<file path="src/rtl/uart_link_pkg.sv">
// Definitions shared by both ends of the 4-byte UART framing link
// (sync byte followed by a 24-bit payload, MSB byte first).
package uart_link_pkg;

  localparam logic [7:0]  SYNC_BYTE   = 8'h7B;
  localparam int unsigned FRAME_BYTES = 4;

  typedef enum logic [1:0] {
    HUNT,
    B2,
    B1,
    B0
  } frame_state_t;

endpackage

</file>
<file path="src/rtl/uart_frame_rx_if.sv">
// Serial input and reassembled-word outputs of the frame receiver.
interface uart_frame_rx_if;

  logic        rx;
  logic [23:0] data;
  logic        data_rdy;
  logic        frame_err;
  logic        busy;

  modport master (input rx, output data, output data_rdy, output frame_err, output busy);
  modport slave  (output rx, input data, input data_rdy, input frame_err, input busy);

endinterface

</file>
<file path="src/rtl/uart_rx_byte.sv">
// 8N1 byte receiver: two-flop input synchroniser, centre sampling,
// glitch rejection on the start bit and break hold-off after a bad stop bit.
module uart_rx_byte #(
  parameter int unsigned CLKS_PER_BIT = 40
) (
  input  logic       clk_20m,
  input  logic       rst_n,
  input  logic       rx,
  output logic [7:0] byte_out,
  output logic       byte_valid,
  output logic       byte_err,
  output logic       rx_idle
);

  localparam logic [2:0] S_IDLE      = 3'd0;
  localparam logic [2:0] S_START     = 3'd1;
  localparam logic [2:0] S_DATA      = 3'd2;
  localparam logic [2:0] S_STOP      = 3'd3;
  localparam logic [2:0] S_WAIT_HIGH = 3'd4;

  localparam int unsigned   CW      = $clog2(CLKS_PER_BIT);
  localparam logic [CW-1:0] HALF_M1 = CW'(CLKS_PER_BIT / 2 - 1);
  localparam logic [CW-1:0] FULL_M1 = CW'(CLKS_PER_BIT - 1);

  logic [1:0]    sync;
  logic          rx_s;
  logic [2:0]    state;
  logic [CW-1:0] cnt;
  logic [2:0]    bit_idx;

  assign rx_s    = sync[1];
  assign rx_idle = (state == S_IDLE);

  always_ff @(posedge clk_20m or negedge rst_n) begin
    if (!rst_n) begin
      sync       <= '1;
      state      <= S_IDLE;
      cnt        <= '0;
      bit_idx    <= '0;
      byte_out   <= '0;
      byte_valid <= 1'b0;
      byte_err   <= 1'b0;
    end else begin
      sync       <= {sync[0], rx};
      byte_valid <= 1'b0;
      byte_err   <= 1'b0;
      case (state)
        S_IDLE: begin
          cnt <= '0;
          if (!rx_s) state <= S_START;
        end
        S_START: begin
          // Half a bit in: a line back high here was only a glitch.
          if (cnt == HALF_M1) begin
            cnt     <= '0;
            bit_idx <= '0;
            state   <= rx_s ? S_IDLE : S_DATA;
          end else begin
            cnt <= cnt + 1'b1;
          end
        end
        S_DATA: begin
          if (cnt == FULL_M1) begin
            cnt      <= '0;
            byte_out <= {rx_s, byte_out[7:1]};
            bit_idx  <= bit_idx + 3'd1;
            if (bit_idx == 3'd7) state <= S_STOP;
          end else begin
            cnt <= cnt + 1'b1;
          end
        end
        S_STOP: begin
          if (cnt == FULL_M1) begin
            cnt <= '0;
            if (rx_s) begin
              byte_valid <= 1'b1;
              state      <= S_IDLE;
            end else begin
              byte_err <= 1'b1;
              state    <= S_WAIT_HIGH;
            end
          end else begin
            cnt <= cnt + 1'b1;
          end
        end
        S_WAIT_HIGH: begin
          if (rx_s) state <= S_IDLE;
        end
        default: state <= S_IDLE;
      endcase
    end
  end

endmodule

</file>
<file path="src/rtl/uart_frame_rx.sv">
// Frame receiver: hunts for the sync byte, assembles three payload bytes
// positionally and aborts on a bad stop bit or an over-long inter-byte gap.
module uart_frame_rx #(
  parameter int unsigned CLKS_PER_BIT = 40,
  parameter logic [7:0]  SYNC_BYTE    = uart_link_pkg::SYNC_BYTE,
  parameter int unsigned TIMEOUT_BITS = 20
) (
  input logic             clk_20m,
  input logic             rst_n,
  uart_frame_rx_if.master link
);

  import uart_link_pkg::*;

  localparam int unsigned   TIMEOUT_CYCLES = TIMEOUT_BITS * CLKS_PER_BIT;
  localparam int unsigned   GW             = $clog2(TIMEOUT_CYCLES + 1);
  localparam logic [GW-1:0] GAP_LAST       = GW'(TIMEOUT_CYCLES - 1);

  logic [7:0]   byte_val;
  logic         byte_valid;
  logic         byte_err;
  logic         rx_idle;
  frame_state_t state;
  frame_state_t state_nxt;
  logic [15:0]  hold;
  logic [GW-1:0] gap;
  logic         timeout;

  uart_rx_byte #(.CLKS_PER_BIT(CLKS_PER_BIT)) u_byte (
    .clk_20m   (clk_20m),
    .rst_n     (rst_n),
    .rx        (link.rx),
    .byte_out  (byte_val),
    .byte_valid(byte_valid),
    .byte_err  (byte_err),
    .rx_idle   (rx_idle)
  );

  // gap is loaded with 1 on byte_valid so it equals cycles elapsed since then.
  assign timeout = (state != HUNT) && rx_idle && (gap == GAP_LAST);

  always_comb begin
    state_nxt = state;
    if (byte_err) begin
      state_nxt = HUNT;
    end else if (byte_valid) begin
      case (state)
        HUNT:    if (byte_val == SYNC_BYTE) state_nxt = B2;
        B2:      state_nxt = B1;
        B1:      state_nxt = B0;
        default: state_nxt = HUNT;
      endcase
    end else if (timeout) begin
      state_nxt = HUNT;
    end
  end

  always_ff @(posedge clk_20m or negedge rst_n) begin
    if (!rst_n) begin
      state          <= HUNT;
      hold           <= '0;
      gap            <= '0;
      link.data      <= '0;
      link.data_rdy  <= 1'b0;
      link.frame_err <= 1'b0;
      link.busy      <= 1'b0;
    end else begin
      state          <= state_nxt;
      link.busy      <= (state_nxt != HUNT);
      link.data_rdy  <= 1'b0;
      link.frame_err <= 1'b0;

      if (byte_err) begin
        link.frame_err <= (state != HUNT);
      end else if (byte_valid) begin
        case (state)
          B2: hold[15:8] <= byte_val;
          B1: hold[7:0]  <= byte_val;
          B0: begin
            link.data     <= {hold, byte_val};
            link.data_rdy <= 1'b1;
          end
          default: ;
        endcase
      end else if (timeout) begin
        link.frame_err <= 1'b1;
      end

      if (byte_valid)                  gap <= GW'(1);
      else if (state == HUNT)          gap <= '0;
      else if (rx_idle)                gap <= gap + 1'b1;
    end
  end

endmodule

</file>
<file path="src/flat_wrapper.sv">
// flat-port wrapper written by rule: the top's interface ports become plain ports
module uart_frame_rx_flat import uart_link_pkg::*;
#(
  parameter int unsigned CLKS_PER_BIT = 40,
  parameter logic [7:0]  SYNC_BYTE    = uart_link_pkg::SYNC_BYTE,
  parameter int unsigned TIMEOUT_BITS = 20
)
  (clk_20m, rst_n, link_rx, link_data, link_data_rdy, link_frame_err, link_busy);
  uart_frame_rx_if link_i ();
  input logic clk_20m;
  input logic rst_n;
  input wire logic [$bits(link_i.rx)-1:0] link_rx;
  output wire logic [$bits(link_i.data)-1:0] link_data;
  output wire logic [$bits(link_i.data_rdy)-1:0] link_data_rdy;
  output wire logic [$bits(link_i.frame_err)-1:0] link_frame_err;
  output wire logic [$bits(link_i.busy)-1:0] link_busy;
  assign link_i.rx = link_rx;
  assign link_data = link_i.data;
  assign link_data_rdy = link_i.data_rdy;
  assign link_frame_err = link_i.frame_err;
  assign link_busy = link_i.busy;
  uart_frame_rx #(.CLKS_PER_BIT(CLKS_PER_BIT), .SYNC_BYTE(SYNC_BYTE), .TIMEOUT_BITS(TIMEOUT_BITS)) u_core (.clk_20m(clk_20m), .rst_n(rst_n), .link(link_i));
endmodule
</file>
<file path="config.mk">
export PLATFORM = asap7
export DESIGN_NAME = uart_frame_rx_flat
export DESIGN_NICKNAME = d
export VERILOG_FILES = /design/src/rtl/uart_link_pkg.sv /design/src/rtl/uart_frame_rx_if.sv /design/src/rtl/uart_rx_byte.sv /design/src/rtl/uart_frame_rx.sv /design/src/flat_wrapper.sv
export SDC_FILE = /design/constraint.sdc
export NUM_CORES = 1
export LEC_CHECK = 0
export ABC_AREA = 1
export ABC_CLOCK_PERIOD_IN_PS = 360
export BUFFER_PORTS_ARGS = -buffer_cell BUFx4_ASAP7_75t_R
export CORE_MARGIN = 0.75
export CORE_UTILIZATION = 25
export CORNER = WC
export CTS_CLUSTER_SIZE = 25
export DETAILED_ROUTE_END_ITERATION = 8
export REMOVE_ABC_BUFFERS = 1
export SLEW_MARGIN = 5
export SYNTH_ARGS = -nofsm -noshare
export SYNTH_HDL_FRONTEND = slang
export SYNTH_SLANG_ARGS = --single-unit
</file>
<file path="constraint.sdc">
# times in ps, capacitances in fF
create_clock -name clk_20m -period 360 [get_ports clk_20m]
set_clock_uncertainty 15 [all_clocks]
set_input_delay 54 -clock clk_20m [delete_from_list [all_inputs] [get_ports clk_20m]]
set_output_delay 54 -clock clk_20m [all_outputs]
set_load 10 [all_outputs]
</file>
<file path="asap7_excerpts/config.mk">
# Some lines of asap7/config.mk
# A value set with ?= is a default, which the design's own settings replace.
export DONT_USE_CELLS          = *x1p*_ASAP7* *xp*_ASAP7*
export DONT_USE_CELLS          += SDF* ICG*
export PLACE_DENSITY ?= 0.60
export MIN_ROUTING_LAYER       ?= M2
export MIN_CLK_ROUTING_LAYER   ?= M4
export MAX_ROUTING_LAYER       ?= M7
</file>
<file path="asap7_excerpts/tech.lef">
# Some lines of asap7/lef/asap7_tech_1x_201209.lef
LAYER M1
  TYPE ROUTING ;
  DIRECTION VERTICAL ;
  PITCH 0.036 ;
  WIDTH 0.018 ;
END M1
LAYER M2
  TYPE ROUTING ;
  DIRECTION HORIZONTAL ;
  WIDTH 0.018 ;
  PITCH 0.045 0.036 ;
END M2
LAYER M3
  TYPE ROUTING ;
  DIRECTION VERTICAL ;
  PITCH 0.036 ;
  WIDTH 0.018 ;
END M3
LAYER M4
  TYPE ROUTING ;
  DIRECTION HORIZONTAL ;
  PITCH 0.048 ;
  WIDTH 0.024 ;
END M4
LAYER M5
  TYPE ROUTING ;
  DIRECTION VERTICAL ;
  PITCH 0.048 ;
  WIDTH 0.024 ;
END M5
LAYER M6
  TYPE ROUTING ;
  DIRECTION HORIZONTAL ;
  PITCH 0.064 ;
  WIDTH 0.032 ;
END M6
LAYER M7
  TYPE ROUTING ;
  DIRECTION VERTICAL ;
  PITCH 0.064 ;
  WIDTH 0.032 ;
  TYPE ROUTING ;
  DIRECTION VERTICAL ;
END M7
# Some lines of asap7/lef/asap7sc7p5t_28_R_1x_220121a.lef
SITE asap7sc7p5t
  CLASS CORE ;
  SIZE 0.054 BY 0.270 ;
END asap7sc7p5t
</file>
<file path="asap7_excerpts/setRC.tcl">
# Some lines of asap7/setRC.tcl
# Resistance in kohm and capacitance in fF, per um of wire. Final timing uses extracted values instead.
set_layer_rc -layer M2 -resistance 4.62311E-02 -capacitance 1.84542E-01
set_layer_rc -layer M3 -resistance 3.63251E-02 -capacitance 1.53955E-01
set_layer_rc -layer M4 -resistance 2.03083E-02 -capacitance 1.89434E-01
set_layer_rc -layer M5 -resistance 1.93005E-02 -capacitance 1.71593E-01
set_layer_rc -layer M6 -resistance 1.18619E-02 -capacitance 1.76146E-01
set_layer_rc -layer M7 -resistance 1.25311E-02 -capacitance 1.47030E-01
set_wire_rc -signal -resistance 3.23151E-02 -capacitance 1.73323E-01
set_wire_rc -clock -resistance 5.13971E-02 -capacitance 1.44549E-01
</file>
<file path="asap7_excerpts/cells.lib">
/* Excerpt of the cell library that the flow read, with its values unchanged. It holds, for a
   selection of cell families, the type with the most instances after synthesis (run 1). Some cells
   of the worst setup path after synthesis (run 1) are included. Delay tables are given for some
   arcs of that path, cut to the rows and columns near its slews and loads. Where several tables fit
   an arc's edges, the slowest sets its delay; tables that set no delay on this path are left out.
   Units and nominal conditions, the same in each file, are given once. Other cells, attributes and
   tables are omitted. */
/* asap7/lib/NLDM/asap7sc7p5t_INVBUF_RVT_SS_nldm_220122.lib.gz */
library (asap7sc7p5t_INVBUF_RVT_SS_nldm_211120) {
  delay_model : table_lookup;
  capacitive_load_unit (1,ff);
  leakage_power_unit : "1pW";
  time_unit : "1ps";
  voltage_unit : "1V";
  nom_temperature : 100;
  nom_voltage : 0.63;
  operating_conditions (PVT_0P63V_100C) {
    process : 1;
    temperature : 100;
    voltage : 0.63;
  }
  lu_table_template (delay_template_7x7_x1) {
    variable_1 : input_net_transition;
    variable_2 : total_output_net_capacitance;
  }
  cell (BUFx6f_ASAP7_75t_R) {
    area : 0.1458;
    pin (Y) {
      direction : output;
      function : "A";
      timing () {
        related_pin : "A";
        timing_sense : positive_unate;
        timing_type : combinational;
        cell_rise (delay_template_7x7_x1) {
          index_1 ("20, 40, 80, 160");
          index_2 ("2.88, 5.76, 11.52");
          values ( \
            "26.0903, 29.8465, 36.5101", \
            "32.6793, 36.4116, 43.1712", \
            "41.9632, 45.89, 52.7456", \
            "55.0518, 59.2984, 66.3618" \
          );
        }
      }
    }
    pin (A) {
      direction : input;
      capacitance : 1.11924;
      rise_capacitance : 1.11924;
      fall_capacitance : 1.11802;
    }
  }
  cell (INVx1_ASAP7_75t_R) {
    area : 0.04374;
    leakage_power () {
      value : 707.158;
    }
    pin (Y) {
      direction : output;
      function : "!A";
    }
    pin (A) {
      direction : input;
      capacitance : 0.578766;
      rise_capacitance : 0.578766;
      fall_capacitance : 0.578112;
    }
  }
}
/* asap7/lib/NLDM/asap7sc7p5t_OA_RVT_SS_nldm_211120.lib.gz */
library (asap7sc7p5t_OA_RVT_SS_nldm_211120) {
  lu_table_template (delay_template_7x7_x1) {
    variable_1 : input_net_transition;
    variable_2 : total_output_net_capacitance;
  }
  cell (OA21x2_ASAP7_75t_R) {
    area : 0.10206;
    pin (Y) {
      direction : output;
      function : "(A1 * B) + (A2 * B)";
      timing () {
        related_pin : "B";
        timing_sense : positive_unate;
        timing_type : combinational;
        when : "(A1 * !A2)";
        cell_rise (delay_template_7x7_x1) {
          index_1 ("20, 40, 80");
          index_2 ("1.44, 2.88");
          values ( \
            "35.238, 41.0318", \
            "40.1875, 45.9779", \
            "48.4416, 54.4008" \
          );
        }
      }
    }
    pin (A1) {
      direction : input;
      capacitance : 0.513005;
      rise_capacitance : 0.508331;
      fall_capacitance : 0.513005;
    }
    pin (A2) {
      direction : input;
      capacitance : 0.542924;
      rise_capacitance : 0.542924;
      fall_capacitance : 0.542145;
    }
    pin (B) {
      direction : input;
      capacitance : 0.531608;
      rise_capacitance : 0.531608;
      fall_capacitance : 0.525547;
    }
  }
}
/* asap7/lib/NLDM/asap7sc7p5t_SEQ_RVT_SS_nldm_220123.lib */
library (asap7sc7p5t_SEQ_RVT_SS_nldm_220123) {
  lu_table_template (delay_template_7x7) {
    variable_1 : input_net_transition;
    variable_2 : total_output_net_capacitance;
  }
  cell (DFFASRHQNx1_ASAP7_75t_R) {
    area : 0.37908;
    leakage_power () {
      value : 4004.39;
    }
    pin (QN) {
      direction : output;
      function : "IQN";
      timing () {
        related_pin : "CLK";
        timing_sense : non_unate;
        timing_type : rising_edge;
        cell_rise (delay_template_7x7) {
          index_1 ("5, 10");
          index_2 ("1.44, 2.88, 5.76");
          values ( \
            "83.5419, 97.0244, 119.339", \
            "85.3986, 98.8772, 121.191" \
          );
        }
      }
    }
    pin (CLK) {
      direction : input;
      capacitance : 0.433982;
      rise_capacitance : 0.433982;
      fall_capacitance : 0.433396;
    }
    pin (D) {
      direction : input;
      capacitance : 0.527811;
      rise_capacitance : 0.527811;
      fall_capacitance : 0.521693;
    }
    pin (RESETN) {
      direction : input;
      capacitance : 0.704025;
      rise_capacitance : 0.704025;
      fall_capacitance : 0.701066;
    }
    pin (SETN) {
      direction : input;
      capacitance : 1.02641;
      rise_capacitance : 1.02641;
      fall_capacitance : 1.0259;
    }
    ff (IQN,IQNN) {
      clear : "!SETN";
      clocked_on : "CLK";
      next_state : "!D";
      preset : "!RESETN";
    }
  }
}
/* asap7/lib/NLDM/asap7sc7p5t_SIMPLE_RVT_SS_nldm_211120.lib.gz */
library (asap7sc7p5t_SIMPLE_RVT_SS_nldm_211120) {
  lu_table_template (delay_template_7x7_x1) {
    variable_1 : input_net_transition;
    variable_2 : total_output_net_capacitance;
  }
  cell (NAND2x1_ASAP7_75t_R) {
    area : 0.08748;
    leakage_power () {
      value : 1019.9;
    }
    pin (Y) {
      direction : output;
      function : "(!A) + (!B)";
      timing () {
        related_pin : "B";
        timing_sense : negative_unate;
        timing_type : combinational;
        cell_rise (delay_template_7x7_x1) {
          index_1 ("20, 40, 80, 160");
          index_2 ("0.72, 1.44, 2.88");
          values ( \
            "17.548, 22.3197, 31.8669", \
            "23.1055, 29.3877, 39.2225", \
            "30.7731, 39.3122, 52.6255", \
            "41.2719, 53.0757, 71.5333" \
          );
        }
      }
    }
    pin (A) {
      direction : input;
      capacitance : 0.924899;
      rise_capacitance : 0.924899;
      fall_capacitance : 0.89242;
    }
    pin (B) {
      direction : input;
      capacitance : 0.924444;
      rise_capacitance : 0.924352;
      fall_capacitance : 0.924444;
    }
  }
  cell (NOR2x1_ASAP7_75t_R) {
    area : 0.08748;
    leakage_power () {
      value : 1352.53;
    }
    pin (Y) {
      direction : output;
      function : "(!A * !B)";
      timing () {
        related_pin : "A";
        timing_sense : negative_unate;
        timing_type : combinational;
        cell_fall (delay_template_7x7_x1) {
          index_1 ("10, 20, 40, 80, 160");
          index_2 ("1.44, 2.88");
          values ( \
            "17.4208, 24.5666", \
            "21.118, 28.2535", \
            "28.3449, 35.9602", \
            "38.8807, 49.1963", \
            "54.0087, 68.5181" \
          );
        }
      }
    }
    pin (A) {
      direction : input;
      capacitance : 0.940205;
      rise_capacitance : 0.913092;
      fall_capacitance : 0.940205;
    }
    pin (B) {
      direction : input;
      capacitance : 0.955654;
      rise_capacitance : 0.955654;
      fall_capacitance : 0.953931;
    }
  }
}
</file>
# Word level (Yosys, flattened, before mapping)
# Index checks and enable logic that the tools add are counted.
# classes
n_addsub	3
n_eq_ne	18
n_mux	35
n_bitwise	1
reduce_logical	16
# op_table
op	count
2-to-1 mux 10 bit	3
2-to-1 mux 3 bit	9
one-hot mux 6 bit (3 select lines)	1
one-hot mux 3 bit (5 select lines)	1
2-to-1 mux 1 bit	12
2-to-1 mux 6 bit	2
inequality test 2 bit, second input constant	6
AND reduction 3 bit	4
adder 10 x 1 -> 10 bit, second input constant	1
equality test 10 bit, second input constant	1
2-to-1 mux 2 bit	5
equality test 8 x 7 -> 1 bit, second input constant	1
adder 6 x 1 -> 6 bit, second input constant	1
equality test 3 x 2 -> 1 bit, second input constant	2
equality test 3 bit, second input constant	2
equality test 6 x 5 -> 1 bit, second input constant	1
equality test 6 bit, second input constant	1
one-hot mux 2 bit (3 select lines)	1
one-hot mux 3 bit (2 select lines)	1
AND reduction 6 bit	1
nonzero test 2 bit	3
nonzero test 3 bit	2
equality test 2 bit, second input constant	2
adder 3 x 1 -> 3 bit, second input constant	1
8 further kinds	9
# word_totals
register_bits	79
inputBits	3
word_cells	88

# Depth between registers and ports, before layout
# Gate-level depths: netlist (run 1).
# depth
depth_word	7
depth_mapped	9

# Hierarchy
# A second synthesis (run 1) with hierarchy kept.
# hier_totals
hier_cells	414
area_unflattened_um2	60.580
# modules_own_cells
mod	n_inst	cells_per_inst	area_per_inst_um2
uart_frame_rx	1	263	38.870
uart_rx_byte	1	151	21.710

# Worst setup path before layout (run 1)
# OpenSTA, ideal clock, no wires.
# synth_path
path_type	reg2reg
startpoint	register u_core.u_byte.cnt[0]
endpoint	register u_core.u_byte.bit_idx[0]
arrival_ps	347.4
slack_ps	-36.5
stages_incl_launch_ff	9
synth_period_minus_slack_ps	396.5
path_cell_list	DFFASRHQNx1 -> NOR2x1 -> NAND2x1 -> NOR2x1 -> NAND2x1 -> BUFx6f -> NAND2x1 -> NAND2x1 -> OA21x2
# synth_between
elab_chain_len	3
word_cells_on_any_way	5
classes_between	4 x eq/ne; 1 x reduce/logical
# synth_rtl
element	line	text
start, declared	uart_rx_byte.sv:28	logic [CW-1:0] cnt;
start signal, assigned	uart_rx_byte.sv:59	cnt <= cnt + 1'b1;
start signal, assigned	uart_rx_byte.sv:69	cnt <= cnt + 1'b1;
start signal, assigned	uart_rx_byte.sv:83	cnt <= cnt + 1'b1;
equality test 6 bit / equality test 6 x 5 -> 1 bit (equally long branches)	uart_rx_byte.sv:63, uart_rx_byte.sv:54	
inequality test 2 bit (no line)	--	
AND reduction 3 bit (no line) (*)	--	
end signal, assigned	uart_rx_byte.sv:66	bit_idx <= bit_idx + 3'd1;
end, declared	uart_rx_byte.sv:29	logic [2:0] bit_idx;
# Every way passes the cells marked *; elsewhere a longest branch is shown, timed or not.
# A chain may end at the register's enable or synchronous reset.

# Worst setup path after layout (run 1)
# layout_path
startpoint	register u_core.u_byte.state[2]
endpoint	register, netlist name u_core.link.busy
# layout_between
elab_chain_len	7
# layout_rtl
element	line	text
start, declared	uart_rx_byte.sv:27	logic [2:0] state;
start signal, assigned	uart_rx_byte.sv:57	state <= rx_s ? S_IDLE : S_DATA;
logical NOT 3 bit	uart_rx_byte.sv:32	assign rx_idle = (state == S_IDLE);
logical AND 1 bit (2 in a row)	uart_frame_rx.sv:40	assign timeout = (state != HUNT) && rx_idle && (gap == GAP_LAST);
2-to-1 mux 2 bit	uart_frame_rx.sv:53	end else if (timeout) begin
2-to-1 mux 2 bit	uart_frame_rx.sv:46	end else if (byte_valid) begin
2-to-1 mux 2 bit	uart_frame_rx.sv:44	if (byte_err) begin
nonzero test 2 bit	uart_frame_rx.sv:69	link.busy <= (state_nxt != HUNT);
# No other way between the ends.

# The excerpt's cells in the synthesized netlist (run 1)
# synth_cell_usage
cell	count	total_area_um2
DFFASRHQNx1	79	29.947
INVx1	64	2.799
NOR2x1	52	4.549
NAND2x1	41	3.587
OA21x2	22	2.245
BUFx6f	2	0.292
other types (23)	112	11.285
all cells	372	54.704

# Slew, load and delay along the worst setup path after synthesis (run 1)
# OpenSTA, ideal clock, no wires.
# synth_path_start
path_type	reg2reg
launch_clk_at_ps	0.0
# synth_path_arcs
cell	arc	edges	in_slew_ps	output_load_fF	arc_delay_ps	t_out_ps
DFFASRHQNx1	CLK -> QN	rise -> rise	0.0	2.85	94.9	94.9
NOR2x1	A -> Y	rise -> fall	61.7	2.74	42.3	137.1
NAND2x1	B -> Y	fall -> rise	44.8	1.87	33.6	170.8
NOR2x1	A -> Y	rise -> fall	39.6	2.05	31.4	202.2
NAND2x1	B -> Y	fall -> rise	33.2	1.71	28.8	231.0
BUFx6f	A -> Y	rise -> rise	44.6	9.12	41.5	272.5
NAND2x1	A -> Y	rise -> fall	28.4	0.92	17.3	289.7
NAND2x1	B -> Y	fall -> rise	21.6	1.42	22.7	312.4
OA21x2	B -> Y	rise -> rise	33.5	0.53	34.9	347.4
# synth_capture
arrival_ps	347.4
t_required_ps	310.9
slack_ps	-36.5

==> impl_metrics.json, run 1 <==
{
  "critPathArrivalTime_ps": 439,
  "netlist.area_leader.share": 0.547,
  "crit_family": "simple AND/OR/NAND/NOR gates",
  "routed_via_density": 5.41,
  "grt.m4_usage": 0.0193,
  "stdcell_count": 674,
  "grt_max_degree": 37,
  "track_usage": 0.0473,
  "start_util": 0.255,
  "grt_pass1_vias": 3670,
  "wl_per_cell_um": 1.41,
  "worstSetupEndpointType": "register",
  "core.rowCount": 54,
  "nFillCells": 993,
  "setup_viol": 33,
  "cp_common_cell": "NAND2x1",
  "finalPower_mw": 0.420,
  "ys_types": 29,
  "dr_total_vias": 3649,
  "hp-class": "in -> async",
  "final-max-slew-violation-count": 0,
  "wl_um": 950,
  "overflow": 0,
  "drive_gt1_frac": 0.325,
  "dr.pass1.iters": 4,
  "ys_seq_area_frac": 0.547,
  "drc": 0,
  "fin_crit_sh": 1.08,
  "cts_tree": "done",
  "power_density_mw_per_mm2": 5770,
  "top_usage_layer": "M3",
  "tightest_slew_ps": 103,
  "start_kind": "register",
  "clkTransAtPathRegs_ps": 39,
  "worst-path-buf-inv": 0,
  "relSlewSlack": 0.679,
  "r2r_end": "u_core.link.busy$_DFF_PN0_",
  "crit_type": "reg -> reg",
  "period_minus_slack_ps": 389,
  "finalHoldViolations": 0,
  "r2r_start": "u_core.u_byte.state[2]$_DFFE_PN0P_",
  "worstPathCellList": "NAND2x2, NOR2x2, NAND2x1, NOR2x1, NAND2x1, AOI21x1, NAND2x1",
  "drt_iter0_markers": 78,
  "cts-buffers-inserted": 9,
  "ir_drop_mv": 1.87,
  "critical_path_peak_fanout": 4,
  "grtUsagem2": 0.0990,
  "layout_setup_ws_ps": -29.0,
  "yosys_warnings": 1,
  "h-tree-depth": 3,
  "die-area_um2": 265,
  "synthTopCellsByArea": "DFFASRHQNx1 55%, NOR2x1 8.3%, NAND2x1 6.6%, AO21x1 6.1%, INVx1 5.1%",
  "critical_path.max_stage_delay_ps": 123,
  "dp.cells": 635,
  "cp.depth": 7,
  "synth.cell_area_um2": 54.7,
  "use_m3": 0.101,
  "synth_largest_area_cell": "DFFASRHQNx1",
  "synth_seq_cells": 79,
  "ff2ff_path_depth": 7,
  "gp_congestion": 0.506,
  "reg2reg_slack_ps": -29,
  "ant_nets": 0,
  "rsz0062_at_grt": "yes",
  "io_pins": 30,
  "grt_pass1_wl_mm": 1.64,
  "insertion_delay_ps": 94,
  "endpoint": "u_core.link.busy$_DFF_PN0_",
  "cap_violations": 0,
  "dpl.hpwl_um": 666,
  "place.port_buffers": 29,
  "avgSynthCellArea_um2": 0.147,
  "cp.required_ps": 410,
  "core_area_um2": 215,
  "fmax_ghz": 2.57,
  "n_antenna_cell": 0,
  "slowest_stage": "DFFASRHQNx1",
  "layout.nets": 564,
  "violations": "setup timing",
  "area_delta_synth_final_pct": 33.2,
  "synth_cells": 372,
  "cp-startpoint": "u_core.u_byte.state[2]$_DFFE_PN0P_",
  "die_h_um": 16.3,
  "root_buffer": "BUFx4",
  "status": "finished, violations left",
  "cts_sinks": 79,
  "cts_max_path_buffers": 2,
  "leakage_nw": 865,
  "chipWidth_um": 16.3
}
==> cell usage after synthesis <==
| cell type | instances |
|---|---|
| NAND2x1 | 41 |
| NOR3x1 | 3 |
| XOR2x2 | 2 |
| DFFASRHQNx1 | 79 |
| AND5x1 | 1 |
| NOR2x2 | 4 |
| AOI22x1 | 1 |
| OR2x4 | 1 |
| OA21x2 | 22 |
| BUFx2 | 4 |
| OAI22x1 | 1 |
| OR2x2 | 1 |
| BUFx3 | 6 |
| NAND3x1 | 1 |
| INVx1 | 64 |
| AND4x1 | 3 |
| AND3x1 | 14 |
| AND2x2 | 4 |
| OAI21x1 | 11 |
| OA211x2 | 1 |
| INVx2 | 1 |
| NOR2x1 | 52 |
| NAND2x2 | 2 |
| AO21x1 | 38 |
| TIEHIx1 | 1 |
| BUFx4f | 1 |
| OR3x1 | 3 |
| BUFx6f | 2 |
| AOI21x1 | 8 |
==> power by group <==
part	leakage [nW]	internal, mW	switching (mW)
combinational	687	0.0659	0.0731
clock	29.4	0.0564	0.0754
sequential	148	0.140	0.00883
==> cells in the final DEF, fill, tap and decap left out, types with 2 or more instances in the layout <==
cell type,netlist,routed
NAND2x1,41,36
INVx1,64,60
AND3x1,14,11
AND4x1,3,3
BUFx3,6,16
NOR3x1,3,3
BUFx2,4,58
XOR2x2,2,2
DFFASRHQNx1,79,79
BUFx6f,2,8
BUFx4,0,38
OR3x1,3,3
AOI21x1,8,8
OAI21x1,11,11
NAND2x2,2,7
OA21x2,22,22
AO21x1,38,38
AND2x2,4,4
INVx5,0,2
INVx2,1,5
AND3x2,0,2
NOR2x2,4,9
BUFx8,0,2
TIEHIx1,1,79
NOR2x1,52,47
==> worst min-delay path by stage <==
stage	startpoint	end	slack, ps	depth (start not counted)
2_1_floorplan	rst_n	u_core.u_byte.sync[0]$_DFF_PN1_	-4	0
3_3_place_gp	u_core.u_byte.sync[0]$_DFF_PN1_	u_core.u_byte.sync[1]$_DFF_PN1_	53	1
3_5_place_dp	u_core.u_byte.sync[0]$_DFF_PN1_	u_core.u_byte.sync[1]$_DFF_PN1_	53	1
4_1_cts	link_rx	u_core.u_byte.sync[0]$_DFF_PN1_	0.4	3
5_1_grt	rst_n	u_core.u_byte.sync[0]$_DFF_PN1_	6	4
6_report	rst_n	u_core.u_byte.sync[0]$_DFF_PN1_	6	4
==> kinds of logic (layout without fill, tap and decap cells) <==
logic type,count (synthesis),count (layout),synth area share
flip-flops,79,79,0.547
AO/OA/AOI/OAI,82,82,0.150
XOR/XNOR,2,2,0.00586
buffers and inverters,78,194,0.0746
AND/OR/NAND/NOR,130,130,0.221
other,1,79,0.000800
==> tightest hold or removal path, cell delays in order <==
cell   delay, ps
BUFx2         19
BUFx2         23
BUFx2         22
BUFx4         43
==> cell type report <==
class / instances / area [µm²] / share of cell area
clock buffer: 11 / 1.27 / 0.0174
sequential: 79 / 29.9 / 0.411
clock inverter: 5 / 0.685 / 0.00941
tap: 108 / 3.15 / 0.0432
timing repair buffer: 113 / 10.1 / 0.138
inverter: 65 / 2.92 / 0.0400
tie: 79 / 3.46 / 0.0474
multi-input combinational: 214 / 21.4 / 0.293
==> flip-flops by register name (all words and copies together), names as in the netlist <==
signal / flops
u_core.u_byte.byte_valid: 1
u_core.u_byte.byte_out: 8
u_core.hold: 16
u_core.link.data_rdy: 1
u_core.link.frame_err: 1
u_core.link.data: 24
u_core.gap: 10
u_core.u_byte.state: 3
u_core.u_byte.cnt: 6
u_core.state: 2
u_core.u_byte.bit_idx: 3
u_core.link.busy: 1
u_core.u_byte.sync: 2
u_core.u_byte.byte_err: 1
==> routing by layer <==
metal,part of all wire,wire (µm)
M5,0.018,17
M6,0,0
M7,0,0
M3,0.52,495
M4,0.064,61
M2,0.40,376
==> per-stage QoR <==
stage	hold slack, ps	setup WS (ps)	util	setup TNS, ps	instance area (µm²)
2_1_floorplan	-3.84	-219	-	-7478	56.9
3_3_place_gp	53.4	-38.1	0.316	-373	68.0
3_5_place_dp	52.6	-44.4	0.316	-496	68.0
4_1_cts	0.387	-43.7	0.334	-513	71.9
5_1_grt	6.00	-46.5	0.339	-982	72.9
6_report	6.48	-29.0	0.339	-501	72.9
==> timing repair <==
action                                 in CTS  in global routing
gates cloned                                1                  0
pin swaps                                  12                  9
hold buffers                                6                  1
setup endpoints to repair                  46                 42
setup buffers                              10                  5
endpoints found under the hold margin      39                  1
Note: power is estimated with default switching activity, not from simulation.
==> run 2: changes to the inputs <==
CORE_UTILIZATION = 35   (was 25)
==> impl_metrics.json, run 2 (synthesized netlist as in run 1, its figures left out) <==
{
  "fin_crit_sh": 1.09,
  "fmax_ghz": 2.54,
  "place.port_buffers": 29,
  "routed_via_density": 5.45,
  "cts_max_path_buffers": 2,
  "largest_reg_flops": 24,
  "insertion_delay_ps": 93,
  "grt_pass1_vias": 3458,
  "ir_drop_mv": 2.02,
  "power_density_mw_per_mm2": 5800,
  "chipWidth_um": 14.0,
  "timing.setup.tns_ps": -556,
  "drive_gt1_frac": 0.304,
  "io_pins": 30,
  "most-common-layout-cells": "79 x DFFASRHQNx1, 79 x TIEHIx1, 62 x INVx1, 56 x BUFx2, 52 x NOR2x1",
  "layout_setup_ws_ps": -33.9,
  "slowest_stage": "DFFASRHQNx1",
  "whs_ps": 10.3,
  "core_area_um2": 155,
  "reg_top3": "u_core.link.data (24), u_core.hold (16), u_core.gap (10)",
  "setup_viol": 33,
  "cap_violations": 0,
  "cts-buffers-inserted": 9,
  "nFillCells": 825,
  "dr_total_vias": 3565,
  "ff2ff_path_depth": 7,
  "h-tree-depth": 3,
  "final-max-slew-violation-count": 0,
  "drt_iter0_markers": 41,
  "regMostFlops": "u_core.link.data",
  "dr.pass1.iters": 2,
  "wl_um": 905,
  "critPathArrivalTime_ps": 443,
  "worstSetupEndpointType": "register",
  "die-area_um2": 196,
  "cts_sinks": 79,
  "root_buffer": "BUFx4",
  "start_kind": "register",
  "cp.required_ps": 409,
  "relSlewSlack": 0.338,
  "dpl.hpwl_um": 642,
  "start_util": 0.353,
  "drc": 0,
  "wl_per_cell_um": 1.38,
  "rsz0062_at_grt": "yes",
  "area_delta_synth_final_pct": 30.5,
  "clkTransAtPathRegs_ps": 37,
  "tightest_slew_ps": 212,
  "core.rowCount": 46,
  "layout.nets": 560,
  "cts_tree": "done",
  "status": "finished, violations left",
  "die_h_um": 14.0,
  "ant_nets": 0,
  "leakage_nw": 850,
  "cp_common_cell": "OAI21x1",
  "overflow": 0,
  "grt_max_degree": 30,
  "crit_type": "reg -> reg",
  "track_usage": 0.0609,
  "hp-class": "in -> async",
  "finalHoldViolations": 0,
  "grt_pass1_wl_mm": 1.53,
  "critical_path_peak_fanout": 4,
  "gp_congestion": 0.501,
  "n_antenna_cell": 0,
  "critical_path.max_stage_delay_ps": 126,
  "period_minus_slack_ps": 394,
  "violations": "setup timing",
  "worstPathCellList": "XOR2x2, AND3x1, NOR2x1, NAND2x2, BUFx6f, OAI21x1, OAI21x1"
}
-- run 2: cell type report --
class                           count  area, µm²  share of cell area
Inverter                           65       2.89              0.0404
Timing Repair Buffer              109       9.77               0.137
Clock inverter                      4      0.335             0.00470
Clock buffer                       12       1.37              0.0192
Tie cell                           79       3.46              0.0484
Sequential cell                    79       29.9               0.419
Tap cell                           92       2.68              0.0376
Multi-Input combinational cell    214       21.0               0.293
-- run 2: routing by layer --
layer / global-route usage / wire length (µm) / vias up
M3: 0.123 / 459 / 102
M5: 0.0233 / 24 / 0
M4: 0.0192 / 47 / 26
M7: 0 / 0 / -
M1: - / - / 1446
M6: 0 / 0 / 0
M2: 0.133 / 374 / 1991
-- run 2: worst paths after layout --
path | start | end | slack, ps
worst max-delay path | u_core.u_byte.state[2]$_DFFE_PN0P_ | u_core.u_byte.state[0]$_DFFE_PN0P_ | -34
worst min-delay path | rst_n | u_core.u_byte.sync[1]$_DFF_PN1_ | 10
worst max register to register | u_core.u_byte.state[2]$_DFFE_PN0P_ | u_core.u_byte.state[0]$_DFFE_PN0P_ | -34
worst min register to register | u_core.u_byte.sync[0]$_DFF_PN1_ | u_core.u_byte.sync[1]$_DFF_PN1_ | 54
max in group asynchronous | rst_n | u_core.gap[5]$_DFFE_PN0P_ | 175
min in group clk_20m | link_rx | u_core.u_byte.sync[0]$_DFF_PN1_ | 33
-- run 2: timing repair --
item	in CTS	in global routing
pin swaps	9	3
setup endpoints to repair	49	54
cloned	1	1
gates resized for setup	20	5
setup buffers	3	6
hold endpoints to repair	32	1
hold buffers	6	1
-- run 2: metrics by stage --
stage | instances | total power, mW | setup slack (ps) | utilization | cell area [µm²]
floorplan | 437 | 0.239 | -219 | - | 56.9
global placement | 622 | 0.281 | -28.7 | 0.438 | 67.8
detailed placement | 622 | 0.282 | -36.2 | 0.438 | 67.8
CTS | 648 | 0.416 | -33.8 | 0.457 | 70.8
global route | 654 | 0.433 | -45.7 | 0.461 | 71.4
finish | 654 | 0.414 | -33.9 | 0.461 | 71.4
-- run 2: report_power, final --
part,switching (mW),internal (mW)
logic,0.0695,0.0666
clock network,0.0713,0.0580
registers,0.00814,0.140
total,0.149,0.265
-- run 2: worst max-delay path: cells and delay by family (launching register included) --
family,cells,cell delay (ps)
buffers and inverters,1,30
AND/OR/NAND/NOR,3,99
XOR/XNOR,1,64
AO/OA/AOI/OAI,2,28
flip-flops,1,126
==> run 3: changes to the inputs <==
RECOVER_POWER = 25   (was default)
SYNTH_HIERARCHICAL = 1   (was default)
SYNTH_MINIMUM_KEEP_SIZE = 0   (was default)
==> impl_metrics.json, run 3 <==
{
  "synth-main-ff-cell": "DFFASRHQNx1",
  "insertion_delay_ps": 93,
  "finalPower_mw": 0.387,
  "ir_drop_mv": 2.03,
  "synth.cell_area_um2": 60.6,
  "dr.pass1.iters": 2,
  "critPathArrivalTime_ps": 407,
  "root_buffer": "BUFx4",
  "place.port_buffers": 29,
  "ys_types": 35,
  "leakage_nw": 934,
  "power_density_mw_per_mm2": 5000,
  "synth_most_common_cell": "DFFASRHQNx1",
  "hp-class": "in -> async",
  "drt_iter0_markers": 81,
  "fmax_ghz": 2.80,
  "top_layer_used": "M5",
  "synth_largest_area_cell": "DFFASRHQNx1",
  "critical_path.max_stage_delay_ps": 115,
  "crit_type": "reg -> reg",
  "gp_congestion": 0.536,
  "cts-buffers-inserted": 9,
  "timing.setup.tns_ps": 0,
  "ys_seq_area_frac": 0.494,
  "start_kind": "register",
  "cp.required_ps": 410,
  "cts_max_path_buffers": 2,
  "status": "complete, no violations",
  "worstPathCellList": "BUFx6f, NOR2x1, NAND3x1, BUFx3, OAI21x1, NAND3x1, NAND2x1",
  "stdcell_count": 700,
  "crit_family": "flip-flops",
  "wl_m2_um": 438,
  "yosys_warnings": 34,
  "netlist.area_leader.share": 0.494,
  "relSlewSlack": 0.272,
  "critical_path_peak_fanout": 3,
  "wl_m3_um": 512,
  "synth_seq_cells": 79,
  "layout_setup_ws_ps": 3.12,
  "start_util": 0.356,
  "drc": 0,
  "cp_common_cell": "NAND3x1",
  "overflow": 0,
  "n_antenna_cell": 0,
  "wl_mm": 1.04,
  "drive_gt1_frac": 0.320,
  "most-common-layout-cells": "79 x DFFASRHQNx1, 79 x TIEHIx1, 60 x INVx1, 56 x NOR2x1, 52 x BUFx2",
  "worstSetupEndpointType": "register",
  "reg_top3": "u_core/link.data (24), u_core/hold (16), u_core/gap (10)",
  "tightest_slew_ps": 233,
  "cts_sinks": 79,
  "chipWidth_um": 14.7,
  "m4_length_um": 60,
  "die_h_um": 14.7,
  "rsz0062_at_grt": "yes",
  "regMostFlops": "u_core/link.data",
  "period_minus_slack_ps": 357,
  "io_pins": 30,
  "netlist_top_cells_count": "79 x DFFASRHQNx1, 67 x INVx1, 57 x NOR2x1",
  "grt_pass1_wl_mm": 1.70,
  "dr_total_vias": 3963,
  "core_area_um2": 170,
  "place_ws_ps": -7.66,
  "routed_via_density": 5.66,
  "dpl.hpwl_um": 720,
  "setup_viol": 0,
  "core.rowCount": 48,
  "avgSynthCellArea_um2": 0.146,
  "wl_per_cell_um": 1.49,
  "track_usage": 0.0619,
  "die-area_um2": 215,
  "area_delta_synth_final_pct": 27.8,
  "slowest_stage": "DFFASRHQNx1",
  "synthArstFlopShare": 1.00,
  "h-tree-depth": 3,
  "synth_cells": 414,
  "worst-path-buf-inv": 2,
  "clkTransAtPathRegs_ps": 36,
  "synthTopCellsByArea": "DFFASRHQNx1 49%, NOR2x1 8.2%, NAND2x1 6.8%, AO21x1 4.9%, INVx1 4.8%",
  "dp.cells": 663,
  "ant_nets": 0,
  "grt_max_degree": 33,
  "finalHoldViolations": 0,
  "grt_pass1_vias": 3713,
  "final-max-slew-violation-count": 0,
  "whs_ps": 11.4,
  "largest_reg_flops": 24,
  "cts_tree": "done",
  "layout.nets": 603,
  "fin_crit_sh": 0.991,
  "cap_violations": 0
}
==> run 3: cell types whose count changed after synthesis, moves of 4 or more <==
| cell | delta |
|---|---|
| NAND3x1 | +10 |
| NAND2x1 | +6 |
| AND2x2 | +5 |
| NOR2x1 | +5 |
| OA21x2 | -5 |
| AO21x1 | -4 |
| AO21x2 | +4 |
==> run 3: final timing paths <==
path	start	slack, ps	to	cells after the start
min in group clk_20m	link_rx	33	u_core/u_byte/sync[0]$_DFF_PN1_	4
setup / recovery	u_core/u_byte/cnt[5]$_DFFE_PN0P_	3	u_core/u_byte/bit_idx[1]$_DFFE_PN0P_	7
max in group asynchronous	rst_n	158	u_core/u_byte/cnt[3]$_DFFE_PN0P_	5
hold reg to reg	u_core/u_byte/sync[0]$_DFF_PN1_	49	u_core/u_byte/sync[1]$_DFF_PN1_	1
hold / removal	rst_n	11	u_core/u_byte/sync[1]$_DFF_PN1_	4
setup reg to reg	u_core/u_byte/cnt[5]$_DFFE_PN0P_	3	u_core/u_byte/bit_idx[1]$_DFFE_PN0P_	7
==> run 3: cells by family after synthesis <==
family	after synthesis	synth area share
XOR/XNOR	3	0.00794
AO/OA/AOI/OAI	81	0.136
AND/OR/NAND/NOR	161	0.271
flip-flops	79	0.494
other	2	0.00144
buffers and inverters	88	0.0895
==> run 3: what timing repair did <==
action / 4_1_cts / 5_1_grt
hold buffers: 6 / 1
resized for setup: 6 / 21
setup endpoints to repair: 9 / 38
hold endpoints to repair: 35 / 1
pin swaps: 10 / 12
setup buffers: 6 / 7
gates cloned: 0 / 2
==> run 3: where the power goes <==
part	switching [mW]	internal, mW	total, mW
clock network	0.0692	0.0613	0.131
registers	0.00883	0.133	0.142
logic	0.0610	0.0530	0.115
==> run 3: final cells by class <==
cell class,instances,area (µm²)
sequential,79,29.9
timing repair buffer,110,10.2
clock inverter,2,0.175
tie,79,3.46
fill,864,92.6
inverter,75,3.63
tap,96,2.80
clock buffer,13,1.52
multi-input combinational,246,25.7
==> run 3: per-layer routing <==
layer	track usage	up-vias
M2	0.145	2242
M3	0.119	128
M7	0	-
M4	0.0172	26
M5	0.0232	0
M6	0	0
M1	-	1567
==> run 3: through the flow <==
| step | util | cell area, µm² |
|---|---|---|
| 2_1_floorplan | - | 62.1 |
| 3_3_place_gp | 0.431 | 73.2 |
| 3_5_place_dp | 0.431 | 73.2 |
| 4_1_cts | 0.447 | 76.0 |
| 5_1_grt | 0.455 | 77.4 |
| 6_report | 0.455 | 77.4 |
==> run 3: worst register-to-register path, stage delays in order (launching register included) <==
cell,delay [ps]
DFFASRHQNx1,115
BUFx6f,41
NOR2x1,19
NAND3x1,23
BUFx3,33
OAI21x1,38
NAND3x1,26
NAND2x1,19
